$ cat config.mk
export PLATFORM = asap7
export DESIGN_NAME = pattern_count_engine_flat
export DESIGN_NICKNAME = d
export VERILOG_FILES = /design/src/rtl/pattern_count_engine_if.sv /design/src/rtl/pattern_count_engine.sv /design/src/flat_wrapper.sv
export SDC_FILE = /design/constraint.sdc
export NUM_CORES = 1
export LEC_CHECK = 0
export BUFFER_PORTS_ARGS = -buffer_cell BUFx2_ASAP7_75t_R
export CAP_MARGIN = 10
export CELL_PAD_IN_SITES_DETAIL_PLACEMENT = 1
export CELL_PAD_IN_SITES_GLOBAL_PLACEMENT = 1
export CORE_MARGIN = 1
export CORE_UTILIZATION = 49
export CORNER = WC
export DETAILED_ROUTE_END_ITERATION = 6
export GPL_TIMING_DRIVEN = 1
export PLACE_DENSITY_LB_ADDON = 0.2
export SETUP_SLACK_MARGIN = 15.0
export SLEW_MARGIN = 20
export SYNTH_ARGS = -nofsm -noshare
export SYNTH_HDL_FRONTEND = slang
export SYNTH_SLANG_ARGS = --single-unit
$ cat constraint.sdc
# times in ps, capacitances in fF
create_clock -name Clk -period 1110 [get_ports Clk]
set_input_delay 55.5 -clock Clk [delete_from_list [all_inputs] [get_ports Clk]]
set_output_delay 55.5 -clock Clk [all_outputs]
set_load 1 [all_outputs]
$ cat src/rtl/pattern_count_engine_if.sv
// pattern_count_engine_if: start/done handshake and data memory port of the pattern counter
interface pattern_count_engine_if;
    logic       Start;
    logic       Done;
    logic [7:0] MemAddr;
    logic [7:0] MemRdData;
    logic       MemWrEn;
    logic [7:0] MemWrData;
    modport master (
        input  Start, MemRdData,
        output Done, MemAddr, MemWrEn, MemWrData
    );
    modport slave (
        output Start, MemRdData,
        input  Done, MemAddr, MemWrEn, MemWrData
    );
endinterface

$ cat src/rtl/pattern_count_engine.sv
// pattern_count_engine: counts 5-bit pattern hits in a byte field and writes three counts to memory
module pattern_count_engine #(
    parameter int N_BYTES  = 32,
    parameter int PAT_ADDR = 32,
    parameter int RES_ADDR = 33
) (
    input logic Clk,
    input logic Reset,
    pattern_count_engine_if.master bus
);
    typedef enum logic [2:0] {IDLE, RDPAT, SCAN, WR_CTB, WR_CTO, WR_CTS, DONE} state_t;
    state_t     state_q, state_d;
    logic [7:0] ctb_q, ctb_d, cto_q, cto_d, cts_q, cts_d;
    logic [4:0] pat_q, pat_d;
    logic [7:0] prev_q, prev_d, idx_q, idx_d;
    logic [7:0] addr_q, addr_d, wdata_q, wdata_d;
    logic       we_q, we_d, done_q, done_d;
    logic [7:0] cur;
    logic [3:0] in_hit, x_hit;
    logic [2:0] n_in, n_x;
    assign bus.MemAddr   = addr_q;
    assign bus.MemWrEn   = we_q;
    assign bus.MemWrData = wdata_q;
    assign bus.Done      = done_q;
    // Window matching for the current byte; outputs are registered, so each state sets up the next state's bus values
    always_comb begin
        cur    = bus.MemRdData;
        in_hit = {cur[7:3] == pat_q, cur[6:2] == pat_q, cur[5:1] == pat_q, cur[4:0] == pat_q};
        x_hit  = (idx_q != 8'd0) ? {{prev_q[3:0], cur[7]} == pat_q, {prev_q[2:0], cur[7:6]} == pat_q,
                                    {prev_q[1:0], cur[7:5]} == pat_q, {prev_q[0], cur[7:4]} == pat_q} : 4'b0;
        n_in   = {2'b0, in_hit[0]} + {2'b0, in_hit[1]} + {2'b0, in_hit[2]} + {2'b0, in_hit[3]};
        n_x    = {2'b0, x_hit[0]} + {2'b0, x_hit[1]} + {2'b0, x_hit[2]} + {2'b0, x_hit[3]};
        state_d = state_q;
        ctb_d   = ctb_q;
        cto_d   = cto_q;
        cts_d   = cts_q;
        pat_d   = pat_q;
        prev_d  = prev_q;
        idx_d   = idx_q;
        addr_d  = addr_q;
        wdata_d = wdata_q;
        we_d    = 1'b0;
        done_d  = done_q;
        case (state_q)
            IDLE, DONE: begin
                if (bus.Start) begin
                    state_d = RDPAT;
                    ctb_d   = 8'd0;
                    cto_d   = 8'd0;
                    cts_d   = 8'd0;
                    prev_d  = 8'd0;
                    idx_d   = 8'd0;
                    addr_d  = 8'(PAT_ADDR);
                    done_d  = 1'b0;
                end
            end
            RDPAT: begin
                pat_d   = cur[7:3];
                state_d = SCAN;
                addr_d  = 8'd0;
            end
            SCAN: begin
                ctb_d  = ctb_q + 8'(n_in);
                cto_d  = cto_q + {7'd0, |in_hit};
                cts_d  = cts_q + 8'(n_in) + 8'(n_x);
                prev_d = cur;
                idx_d  = idx_q + 8'd1;
                addr_d = idx_q + 8'd1;
                if (idx_q == 8'(N_BYTES - 1)) begin
                    state_d = WR_CTB;
                    addr_d  = 8'(RES_ADDR);
                    wdata_d = ctb_d;
                    we_d    = 1'b1;
                end
            end
            WR_CTB: begin
                state_d = WR_CTO;
                addr_d  = 8'(RES_ADDR + 1);
                wdata_d = cto_q;
                we_d    = 1'b1;
            end
            WR_CTO: begin
                state_d = WR_CTS;
                addr_d  = 8'(RES_ADDR + 2);
                wdata_d = cts_q;
                we_d    = 1'b1;
            end
            WR_CTS: begin
                state_d = DONE;
                addr_d  = 8'd0;
                done_d  = 1'b1;
            end
            default: state_d = IDLE;
        endcase
    end
    // State and registered outputs; reset wins over everything, including a pending write
    always_ff @(posedge Clk) begin
        if (Reset) begin
            state_q <= IDLE;
            ctb_q   <= 8'd0;
            cto_q   <= 8'd0;
            cts_q   <= 8'd0;
            pat_q   <= 5'd0;
            prev_q  <= 8'd0;
            idx_q   <= 8'd0;
            addr_q  <= 8'd0;
            wdata_q <= 8'd0;
            we_q    <= 1'b0;
            done_q  <= 1'b0;
        end else begin
            state_q <= state_d;
            ctb_q   <= ctb_d;
            cto_q   <= cto_d;
            cts_q   <= cts_d;
            pat_q   <= pat_d;
            prev_q  <= prev_d;
            idx_q   <= idx_d;
            addr_q  <= addr_d;
            wdata_q <= wdata_d;
            we_q    <= we_d;
            done_q  <= done_d;
        end
    end
endmodule

$ cat src/flat_wrapper.sv
// flat-port wrapper written by rule: the top's interface ports become plain ports
module pattern_count_engine_flat 
#(
    parameter int N_BYTES  = 32,
    parameter int PAT_ADDR = 32,
    parameter int RES_ADDR = 33
)
  (Clk, Reset, bus_Start, bus_MemRdData, bus_Done, bus_MemAddr, bus_MemWrEn, bus_MemWrData);
  pattern_count_engine_if bus_i ();
  input logic Clk;
  input logic Reset;
  input wire logic [$bits(bus_i.Start)-1:0] bus_Start;
  input wire logic [$bits(bus_i.MemRdData)-1:0] bus_MemRdData;
  output wire logic [$bits(bus_i.Done)-1:0] bus_Done;
  output wire logic [$bits(bus_i.MemAddr)-1:0] bus_MemAddr;
  output wire logic [$bits(bus_i.MemWrEn)-1:0] bus_MemWrEn;
  output wire logic [$bits(bus_i.MemWrData)-1:0] bus_MemWrData;
  assign bus_i.Start = bus_Start;
  assign bus_i.MemRdData = bus_MemRdData;
  assign bus_Done = bus_i.Done;
  assign bus_MemAddr = bus_i.MemAddr;
  assign bus_MemWrEn = bus_i.MemWrEn;
  assign bus_MemWrData = bus_i.MemWrData;
  pattern_count_engine #(.N_BYTES(N_BYTES), .PAT_ADDR(PAT_ADDR), .RES_ADDR(RES_ADDR)) u_core (.Clk(Clk), .Reset(Reset), .bus(bus_i));
endmodule
==> impl_results.md, run 1 <==
- Routed wl M4: 79 µm
- Minimum clock period: 977 ps
- Total Wirelength: 1300 µm
- Gate family responsible for the most delay along the worst path: simple AND/OR/NAND/NOR gates
- Filler cell count: 919
- Number of stages on the worst setup path: 15
- Proportion of power drawn by combinational gates: 31.6%
- Resized Gates After CTS: 0
- Worst hold path type: input port to register
- Relative contribution of the clock network to total power: 25.0%
- Worst-margin pin slew: 222 ps
- Weighted congestion at the end of routability-driven global placement: 0.542
- Die H: 13.6 µm
- Number of search-and-repair iterations in the first detailed-routing pass: 4
- TritonCTS clock tree: done
- Leading post-synthesis cells by cell area: DFFHQNx1_ASAP7_75t_R, XNOR2x2_ASAP7_75t_R, OR3x1_ASAP7_75t_R, OA21x2_ASAP7_75t_R, XNOR2x1_ASAP7_75t_R
- Count of H-tree levels built during CTS: 3
- Vias after detailed routing: 4,483
- Max-capacitance violation count: 0
- Setup slack, reg-to-reg: 133 ps
- Mean number of vias per cell: 7.20
- Achievable Freq: 1020 MHz
- Horiz. Die Dim: 13.6 µm
- Switching fraction of total power: 31.5%
- Critical Setup Path Class: register to register
- Synth async-reset ratio: 0%
- Global-route wire length before repair: 2120 µm
- Number of cells traversed by the worst register-to-register path: 15
- Portion of the clock cycle consumed by the worst path in the final layout: 88.0%
- Clock tree root driver cell: BUFx4_ASAP7_75t_R
- Portion of the post-synthesis area used by sequential elements: 27.3%
- Clock latency reported for the late side of the worst-skew pair: 92 ps
- Largest family of logic cells by synthesized area: simple AND/OR/NAND/NOR gates
- Most numerous cell types in the synthesized netlist: DFFHQNx1_ASAP7_75t_R, INVx1_ASAP7_75t_R, OR3x1_ASAP7_75t_R
- Complex-gate fraction of the synthesized area: 22.2%
- Synthesized instance count: 526
- Syn Std Cell Area: 66.3 µm²
- Pre-CTS WS: 129 ps
- Leakage power: 889 nW
- Antenna-violating nets left: 0
- Crit Reg-Reg Startpoint: u_core.pat_q[3]
- Die ar.: 186 µm²
- CP peak stage delay: 171 ps
- Post-DP HPWL: 952 µm
- Launching element type of the critical path: register
- Buffer depth of the longest clock path: 2
- Pin count of the biggest net entering global routing: 29
- Critical-path top delay cell: DFFHQNx1_ASAP7_75t_R
- Sum of M3 wire segment lengths after detailed routing: 658 µm
- Violation count after the first detailed-routing iteration: 104
- HP Start: bus_Start
- Most frequent cell on the critical path: FAx1_ASAP7_75t_R
- Power per standard cell area: 2090 nW/µm²
- End of the worst hold path: u_core.bus.Done
- Share of cells above drive strength 1: 34.3%
- Arrival time reported for the critical path endpoint: 1042 ps
- Register share of total power: 43.4%
- Global route overflow: 0
- Number of warnings reported in the yosys synthesis log: 1
- RSZ-0062 raised after global routing: false
- I/O pin count: 29
- Worst endpoint required time: 1175 ps
- Maximum clock skew at final layout: 5.40 ps
- Xor/xnor share of the synthesized area: 15.6%
- Setup ws final: 133 ps
- Final slew viol count: 0
- Buf/Inv on CP: 2
- Syn Area/Cell: 0.126 µm²
- VDD IR max: 0.000793 V
- Kind of end point of the critical path: register
- Worst path cell trace: XNOR2x2 -> OR3x1 -> NOR2x1 -> FAx1 -> INVx1 -> AND4x1 -> NAND3x1 -> OR2x2 -> FAx1 -> INVx1 -> FAx1 -> OA21x2 -> AND4x1 -> OR3x1 -> AOI21x1
- Area of the placeable core: 131 µm²
- Top cell type's share of synthesized area: 27.3%
- DRC violations left: 0
- Distinct cell type count of the synthesized netlist: 36
- Cell depth of the worst hold path: 3
- Flip-flop cell with the highest count after synthesis: DFFHQNx1_ASAP7_75t_R
- Number of port buffers: 28
- Total net switching power: 0.0458 mW
- Post-synthesis simple-gate area fraction: 24.1%
- Final nets: 551
- Internal portion of total power: 0.0986 mW
- Routed wire length per instance: 2.09 µm
- Starting utilization of the core area: 50.6%
- Count of final hold-check violations: 0
- M2 Wirelength: 538 µm
- Count of inserted antenna diode cells: 0
- Number of hold-repair buffers added at the cts stage: 0
- Global-route usage over all layers: 8.96%
- Clock buffers created by TritonCTS: 9
- Register bit count reported by yosys: 62
- Run status: finished, final reports clean
- Fraction of the mapped netlist area in adder cells: 1.74%
- Syn nets: 542
- Setup violators final: 0
- Cell with the most instances after synthesis: DFFHQNx1_ASAP7_75t_R
- Post-CTS setup buffers: 0
- Setup Total Neg Slack: 0 ps
- Destination of the worst register-to-register timing path: u_core.cts_q[7]
- Via count of the first global-routing pass: 4,432
- Area added between synthesis and finish: 4.84%
- Num rows: 42
- Leading area contributor after synthesis: DFFHQNx1_ASAP7_75t_R
- Clock Sinks: 62
- Clock-pin slew on the worst setup and hold paths: 31 ps
- Largest fanout of any net on the critical path: 11
- Max-slew headroom: 30.5%
tightest hold or removal path: cells and delay by family:
kind	cells	cell delay, ps
AO/OA/AOI/OAI	2	42
buffers and inverters	1	23
placed cells by master (no fill, tap or decap), drive strengths merged, types with 6 or more instances in the layout:
cell	instances
AO32	6
NAND2	29
OA21	31
AOI21	25
BUF	52
INV	58
OR3	41
OA211	17
AOI211	8
AND3	15
NOR2	20
OR4	10
OR2	14
XNOR2	47
AND4	15
AND2	18
XOR2	16
DFFHQN	62
AO21	19
flip-flops by register name (all words and copies together) (netlist names):
name,count
u_core.cts_q,8
u_core.prev_q,4
u_core.idx_q,8
u_core.pat_q,5
u_core.ctb_q,8
u_core.cto_q,8
u_core.bus.Done,1
u_core.bus.MemAddr,8
u_core.state_q,3
u_core.bus.MemWrEn,1
u_core.bus.MemWrData,8
power groups by stage:
stage / Clock (mW) / Sequential, mW / Combinational (mW)
after floorplan: 0 / 0.0612 / 0.0454
after global placement: 0 / 0.0650 / 0.0448
after detailed placement: 0 / 0.0651 / 0.0454
after CTS: 0.0368 / 0.0631 / 0.0454
after global routing: 0.0387 / 0.0634 / 0.0483
final: 0.0362 / 0.0630 / 0.0460
routing by layer:
metal | up-vias | track usage [%] | part of all wire [%]
M1 | 1778 | - | -
M2 | 2522 | 20.4 | 41
M3 | 156 | 18.4 | 51
M4 | 27 | 2.58 | 6.1
M5 | 0 | 2.15 | 1.7
M6 | 0 | 0 | 0
M7 | - | 0 | 0
logic make-up (layout without fill, tap and decap cells):
family          count (synthesis)  count (layout)
compound gates                125             125
xor+xnor                       63              63
fa+ha+maj                       6               6
buf+inv                        97             110
flops                          62              62
simple gates                  173             173
layout make-up:
cell class	count	area [µm²]	share of cell area, %
sequential	62	18.1	26.0
tap	84	2.45	3.52
timing repair buffer	37	2.76	3.96
inverter	58	2.54	3.65
multi-input combinational	367	42.2	60.7
clock buffer	15	1.53	2.20
per-stage QoR:
step / hold WS (ps) / util [%] / instance area (µm²) / std cells / power, mW
floorplan: 70.5 / - / 66.3 / 526 / 0.107
global placement: 85.5 / 51.6 / 67.6 / 604 / 0.110
detailed placement: 85.8 / 51.6 / 67.6 / 604 / 0.110
CTS: 5.58 / 52.8 / 69.2 / 619 / 0.145
global route: 2.52 / 53.0 / 69.5 / 623 / 0.150
finish: 7.61 / 53.0 / 69.5 / 623 / 0.145
how the worst max path moves through the flow:
stage	startpoint	end	slack, ps
6_report	u_core.pat_q[3]	u_core.cts_q[7]	133
5_1_grt	u_core.pat_q[3]	u_core.cts_q[7]	86
4_1_cts	u_core.pat_q[3]	u_core.cts_q[7]	129
3_5_place_dp	u_core.pat_q[1]	u_core.bus.MemWrData[7]	129
3_3_place_gp	u_core.pat_q[3]	u_core.cts_q[7]	144
2_1_floorplan	u_core.pat_q[2]	u_core.bus.MemWrData[7]	244
Note: power is estimated with default switching activity, not from simulation.
==> inputs of run 2 (changes only) <==
--- a/config.mk
+++ b/config.mk
@@ -16,2 +16,3 @@
 export GPL_TIMING_DRIVEN = 1
+export HOLD_SLACK_MARGIN = 15.0
 export PLACE_DENSITY_LB_ADDON = 0.2
==> constraint.sdc (replaced) <==
# times in ps, capacitances in fF
create_clock -name Clk -period 1110 [get_ports Clk]
set_input_delay 166.5 -clock Clk [delete_from_list [all_inputs] [get_ports Clk]]
set_output_delay 166.5 -clock Clk [all_outputs]
set_load 1 [all_outputs]
==> run 2 against run 1 <==
  * Clock skew up 1.3 ps
  * Clock-buffer cell count did not move
  * Critical path depth did not move
  * Flip-flop and latch count is the same
  * Clock power grew 18%
  * Global-route usage about the same
  * Cell count rose by 0.16%
  * Largest power group unchanged
==> impl_results.md, run 2 (synthesis results as in run 1) <==
- Final nets: 551 (unchanged)
- HP Start: u_core.bus.MemWrData[4]
- Achievable Freq: 1030 MHz (+0.59%)
- Post-CTS setup buffers: 0 (unchanged)
- Resized Gates After CTS: 0 (unchanged)
- Final slew viol count: 0 (unchanged)
- I/O pin count: 29 (unchanged)
- Largest fanout of any net on the critical path: 11 (unchanged)
- Buffer depth of the longest clock path: 2 (unchanged)
- Gate family responsible for the most delay along the worst path: simple AND/OR/NAND/NOR gates
- Setup violators final: 0 (unchanged)
- Crit Reg-Reg Startpoint: u_core.pat_q[3]
- Starting utilization of the core area: 50.6% (unchanged)
- Num rows: 42 (unchanged)
- Die H: 13.6 µm (unchanged)
- Clock-pin slew on the worst setup and hold paths: 34 ps (+3 ps)
- Worst endpoint required time: 1175 ps (about the same)
- Area of the placeable core: 131 µm² (unchanged)
- Number of hold-repair buffers added at the cts stage: 0 (unchanged)
- Clock Sinks: 62 (unchanged)
- Horiz. Die Dim: 13.6 µm (unchanged)
- Antenna-violating nets left: 0 (unchanged)
- Max-slew headroom: 26.0% (-4.5 points)
- Minimum clock period: 971 ps (-5.78 ps)
- Final core occ: 53.3% (+0.24 points)
- Mean number of vias per cell: 7.17 (-0.41%)
- Maximum clock skew at final layout: 6.67 ps (+1.27 ps)
- Worst path cell trace: XNOR2x2 -> OR3x1 -> NOR2x1 -> FAx1 -> INVx1 -> AND4x1 -> NAND3x1 -> OR2x2 -> FAx1 -> INVx1 -> FAx1 -> OA21x2 -> AND4x1 -> OR3x1 -> AOI21x1
- Commonest cells after routing, fill and taps aside: DFFHQNx1_ASAP7_75t_R, INVx1_ASAP7_75t_R, OR3x1_ASAP7_75t_R, BUFx2_ASAP7_75t_R, OA21x2_ASAP7_75t_R
- Clock buffers created by TritonCTS: 9 (unchanged)
- RSZ-0062 raised after global routing: false
- Launching element type of the critical path: register
- Run status: finished, final reports clean
- Setup Total Neg Slack: 0 ps (unchanged)
- Via count of the first global-routing pass: 4,387 (-1.0%)
- Kind of end point of the critical path: register
- Critical Setup Path Class: register to register
- VDD IR max: 0.000893 V (+13%)
- Max-capacitance violation count: 0 (unchanged)
- Area added between synthesis and finish: 5.32%
- Clock latency reported for the late side of the worst-skew pair: 93 ps (about the same)
- Start point of the critical path: u_core.pat_q[3]
- Critical-path top delay cell: DFFHQNx1_ASAP7_75t_R
- Vias after detailed routing: 4,472 (-0.25%)
- Count of H-tree levels built during CTS: 3 (unchanged)
- Portion of the clock cycle consumed by the worst path in the final layout: 87.5% (-0.52 points)
- Count of inserted antenna diode cells: 0 (unchanged)
- Global-route usage over all layers: 8.92% (-0.043 points)
- Most frequent cell on the critical path: FAx1_ASAP7_75t_R
- Routed wire length per instance: 2.04 µm (-2.1%)
- Worst-margin pin slew: 237 ps (+14.4 ps)
- Die ar.: 186 µm² (unchanged)
- Pin count of the biggest net entering global routing: 29 (unchanged)
- Global route overflow: 0 (unchanged)
- DRC violations left: 0 (unchanged)
- Clock tree root driver cell: BUFx4_ASAP7_75t_R
- Post-DP HPWL: 953 µm (+0.17%)
- Share of cells above drive strength 1: 34.4% (+0.12 points)
- Worst hold path type: register to register
- Global-route wire length before repair: 2080 µm (-1.9%)
- Count of final hold-check violations: 0 (unchanged)
- Power per standard cell area: 2170 nW/µm² (+3.7%)
- Violation count after the first detailed-routing iteration: 70 (-33%)
- Arrival time reported for the critical path endpoint: 1036 ps (-5 ps)
- CP peak stage delay: 170 ps (about the same)
- Total Wirelength: 1270 µm (-1.9%)
- Most common cell after layout, fill and taps aside: DFFHQNx1_ASAP7_75t_R
- Leakage power: 895 nW (+0.58%)
- Weighted congestion at the end of routability-driven global placement: 0.533 (-1.7%)
- Buf/Inv on CP: 2 (unchanged)
- Number of search-and-repair iterations in the first detailed-routing pass: 4 (unchanged)
- Number of port buffers: 28 (unchanged)
- TritonCTS clock tree: done
## run 2: cell types whose count changed in the layout (fill, tap and decap cells not counted), sizes merged
cell / previous run / this run
INV: 58 / 59
## run 2: area by class of cell
| type | instances | area, µm² |
|---|---|---|
| clock buffer | 15 | 1.84 |
| inverter | 58 | 2.54 |
| tap | 84 | 2.45 |
| timing repair buffer | 37 | 2.70 |
| fill | 916 | 61.2 |
| multi-input combinational | 367 | 42.2 |
| clock inverter | 1 | 0.0729 |
| sequential | 62 | 18.1 |
## run 2: metal layers
metal	track usage (%)	wire (µm)	vias up
M6	0	0	0
M2	19.1	507	2499
M4	2.45	85	28
M1	-	-	1777
M5	2.40	24	0
M3	19.1	656	168
M7	0	0	-
## run 2: worst register-to-register path: cells and delay by family, from the launching register on
family / cells / stage delay (ps)
simple gates: 7 / 278
compound gates: 2 / 67
fa+ha+maj: 3 / 265
xor+xnor: 1 / 91
buf+inv: 2 / 72
flops: 1 / 170
## run 2: stage by stage
stage                     setup slack, ps  power, mW  cell area, µm²  hold WS, ps  cells
final                                 139      0.151            69.8         86.1    624
after floorplan                       168      0.107            66.3         82.5    526
after CTS                             136      0.152            69.8         86.9    624
after detailed placement              109      0.111            67.9         85.1    608
after global routing                 93.3      0.156            69.8         90.6    624
after global placement                120      0.110            67.9         85.2    608
## run 2: path summary, 6_finish.rpt
kind | endpoint | slack (ps) | depth (start not counted)
setup reg to reg | u_core.cts_q[7] | 139 | 15
hold / removal | u_core.bus.MemWrData[4] | 86 | 1
setup / recovery | u_core.cts_q[7] | 139 | 15
hold reg to reg | u_core.bus.MemWrData[4] | 86 | 1
## run 2: where the power goes
part | switching [mW] | total (mW) | internal (mW)
logic | 0.0227 | 0.0467 | 0.0233
registers | 0.00473 | 0.0619 | 0.0570
clock network | 0.0190 | 0.0427 | 0.0237
total | 0.0464 | 0.151 | 0.104
==> inputs of run 3 (changes only) <==
Settings changed: REMOVE_ABC_BUFFERS from default to 1.
==> run 3 against run 2 <==
  * Clock power up 16%
  * Combinational power grew 3%
  * Maximum frequency grew 4.7%
  * Routed wire length up 2.6%
  * First-iteration DRC count increased by 54%
  * Die area unchanged
  * Via count rose by 0.89%
  * Power increased by 4.7%
  * Critical path depth up 1
  * Cell count rose by 0.64%
  * Largest cell class unchanged
  * Highest routed layer unchanged
==> impl_results.md, run 3 (synthesis results as in run 1) <==
- Number of hold-repair buffers added at the cts stage: 0 (unchanged)
- Area of the placeable core: 131 µm² (unchanged)
- Kind of end point of the critical path: register
- Post-layout power: 0.158 mW (+4.7%)
- Largest fanout of any net on the critical path: 9 (-2)
- Worst endpoint required time: 1176 ps (about the same)
- Global-route wire length before repair: 2130 µm (+2.7%)
- Arrival time reported for the critical path endpoint: 994 ps (-43 ps)
- Total Wirelength: 1310 µm (+2.6%)
- Resized Gates After CTS: 0 (unchanged)
- Internal portion of total power: 0.109 mW (+5.1%)
- Leakage power: 913 nW (+2.1%)
- Post-DP HPWL: 974 µm (+2.1%)
- Horiz. Die Dim: 13.6 µm (unchanged)
- Final slew viol count: 0 (unchanged)
- Via count of the first global-routing pass: 4,442 (+1.3%)
- Starting utilization of the core area: 50.6% (unchanged)
- Clock Sinks: 62 (unchanged)
- Clock latency reported for the late side of the worst-skew pair: 93 ps (about the same)
- Dpl cells: 612 (+0.66%)
- Area added between synthesis and finish: 6.38%
- Routed wire length per instance: 2.08 µm (+1.9%)
- Maximum clock skew at final layout: 6.93 ps (+0.263 ps)
- Final nets: 555 (+0.73%)
- Start point of the critical path: u_core.idx_q[0]
- Die ar.: 186 µm² (unchanged)
- Count of inserted antenna diode cells: 0 (unchanged)
- Commonest cells after routing, fill and taps aside: DFFHQNx1_ASAP7_75t_R, INVx1_ASAP7_75t_R, OR3x1_ASAP7_75t_R, BUFx2_ASAP7_75t_R, OA21x2_ASAP7_75t_R
- TritonCTS clock tree: done
- Switching fraction of total power: 30.4% (-0.24 points)
- Proportion of power drawn by combinational gates: 30.5% (-0.4 points)
- Number of search-and-repair iterations in the first detailed-routing pass: 4 (unchanged)
- Share of cells above drive strength 1: 34.9% (+0.48 points)
- Worst hold path type: register to register
- Worst-margin pin slew: 194 ps (-42.6 ps)
- Clock tree root driver cell: BUFx4_ASAP7_75t_R
- Relative contribution of the clock network to total power: 31.2% (+3.0 points)
- Register share of total power: 38.4% (-2.5 points)
- Vias after detailed routing: 4,512 (+0.89%)
- Mean number of vias per cell: 7.18 (+0.25%)
- Weighted congestion at the end of routability-driven global placement: 0.538 (+0.92%)
- I/O pin count: 29 (unchanged)
- VDD IR max: 0.000808 V (-9.5%)
- Most common cell after layout, fill and taps aside: DFFHQNx1_ASAP7_75t_R
- Violation count after the first detailed-routing iteration: 108 (+54%)
- Portion of the clock cycle consumed by the worst path in the final layout: 83.6% (-3.9 points)
- Final Non-Filler Cells: 628 (+0.64%)
- Setup violators final: 0 (unchanged)
- Post-route cell area: 70.5 µm² (+1.0%)
- Num rows: 42 (unchanged)
- Run status: finished, final reports clean
- HP Start: u_core.bus.MemWrData[4]
- Count of H-tree levels built during CTS: 3 (unchanged)
- Setup Total Neg Slack: 0 ps (unchanged)
- Antenna-violating nets left: 0 (unchanged)
- Buffer depth of the longest clock path: 2 (unchanged)
- Post-detailed-placement cell area: 68.3 µm² (+0.56%)
- Max-capacitance violation count: 0 (unchanged)
- Achievable Freq: 1080 MHz (+4.7%)
- Launching element type of the critical path: register
- Clock-pin slew on the worst setup and hold paths: 34 ps (about the same)
- Crit Reg-Reg Startpoint: u_core.idx_q[0]
- Critical Setup Path Class: register to register
- Global route overflow: 0 (unchanged)
- Clock buffers created by TritonCTS: 9 (unchanged)
- Minimum clock period: 928 ps (-43.7 ps)
- Pin count of the biggest net entering global routing: 36 (+24%)
- Count of final hold-check violations: 0 (unchanged)
- Pre-CTS WS: 108 ps (-1.10 ps)
- Setup ws final: 182 ps (+43.7 ps)
- Global-route usage over all layers: 9.18% (+0.26 points)
- RSZ-0062 raised after global routing: false
- Total net switching power: 0.0482 mW (+3.9%)
- Die H: 13.6 µm (unchanged)
- Post-CTS setup buffers: 0 (unchanged)
- DRC violations left: 0 (unchanged)
- Power per standard cell area: 2250 nW/µm² (+3.7%)
- Max-slew headroom: 39.3% (+13 points)
- Number of port buffers: 28 (unchanged)
run 3: changes by cell type in the layout (fill, tap and decap cells not counted), sizes merged:
| cell | before | now |
|---|---|---|
| INV | 59 | 60 |
| BUF | 52 | 55 |
run 3: worst paths after layout:
path,cells past startpoint,slack (ps),end
max,16,182,u_core.cts_q[7]
min,1,87,u_core.bus.MemWrData[4]
max reg2reg,16,182,u_core.cts_q[7]
min reg2reg,1,87,u_core.bus.MemWrData[4]
run 3: metrics by stage:
step / hold slack (ps) / utilization [%]
2_1_floorplan: 81.8 / -
3_3_place_gp: 85.7 / 51.9
3_5_place_dp: 85.9 / 52.1
4_1_cts: 87.1 / 53.8
5_1_grt: 90.3 / 53.8
6_report: 87.2 / 53.8
run 3: critical path, stage by stage (launching register included):
cell                  delay, ps
DFFHQNx1_ASAP7_75t_R        128
AND4x1_ASAP7_75t_R           73
AND2x2_ASAP7_75t_R           43
OR3x1_ASAP7_75t_R            30
NOR2x1_ASAP7_75t_R           21
FAx1_ASAP7_75t_R             62
INVx1_ASAP7_75t_R            28
AND4x1_ASAP7_75t_R           58
NAND3x1_ASAP7_75t_R          22
OR2x2_ASAP7_75t_R            41
FAx1_ASAP7_75t_R            151
INVx1_ASAP7_75t_R            44
FAx1_ASAP7_75t_R             49
OA21x2_ASAP7_75t_R           49
AND4x1_ASAP7_75t_R           33
OR3x1_ASAP7_75t_R            50
AOI21x1_ASAP7_75t_R          18
run 3: area by class of cell:
type / instances / area, µm²
Clock buffer: 14 / 2.04
Multi-Input combinational cell: 367 / 42.2
Fill cell: 914 / 60.5
Clock inverter: 2 / 0.190
Inverter: 58 / 2.54
Sequential cell: 62 / 18.1
Tap cell: 84 / 2.45
Timing Repair Buffer: 41 / 3.08
run 3: power groups by stage:
stage               sequential [mW]  clock (mW)  combinational (mW)
detailed placement           0.0629           0              0.0484
global placement             0.0629           0              0.0473
finish                       0.0608      0.0494              0.0483
floorplan                    0.0644           0              0.0366
global route                 0.0610      0.0519              0.0507
CTS                          0.0608      0.0499              0.0485
run 3: metal layers:
metal | vias to the layer above | track usage, % | routed length [µm]
M5 | 0 | 2.58 | 28
M4 | 27 | 2.25 | 69
M7 | - | 0 | 0
M3 | 151 | 19.8 | 685
M2 | 2549 | 19.7 | 523
M1 | 1785 | - | -
M6 | 0 | 0 | 0
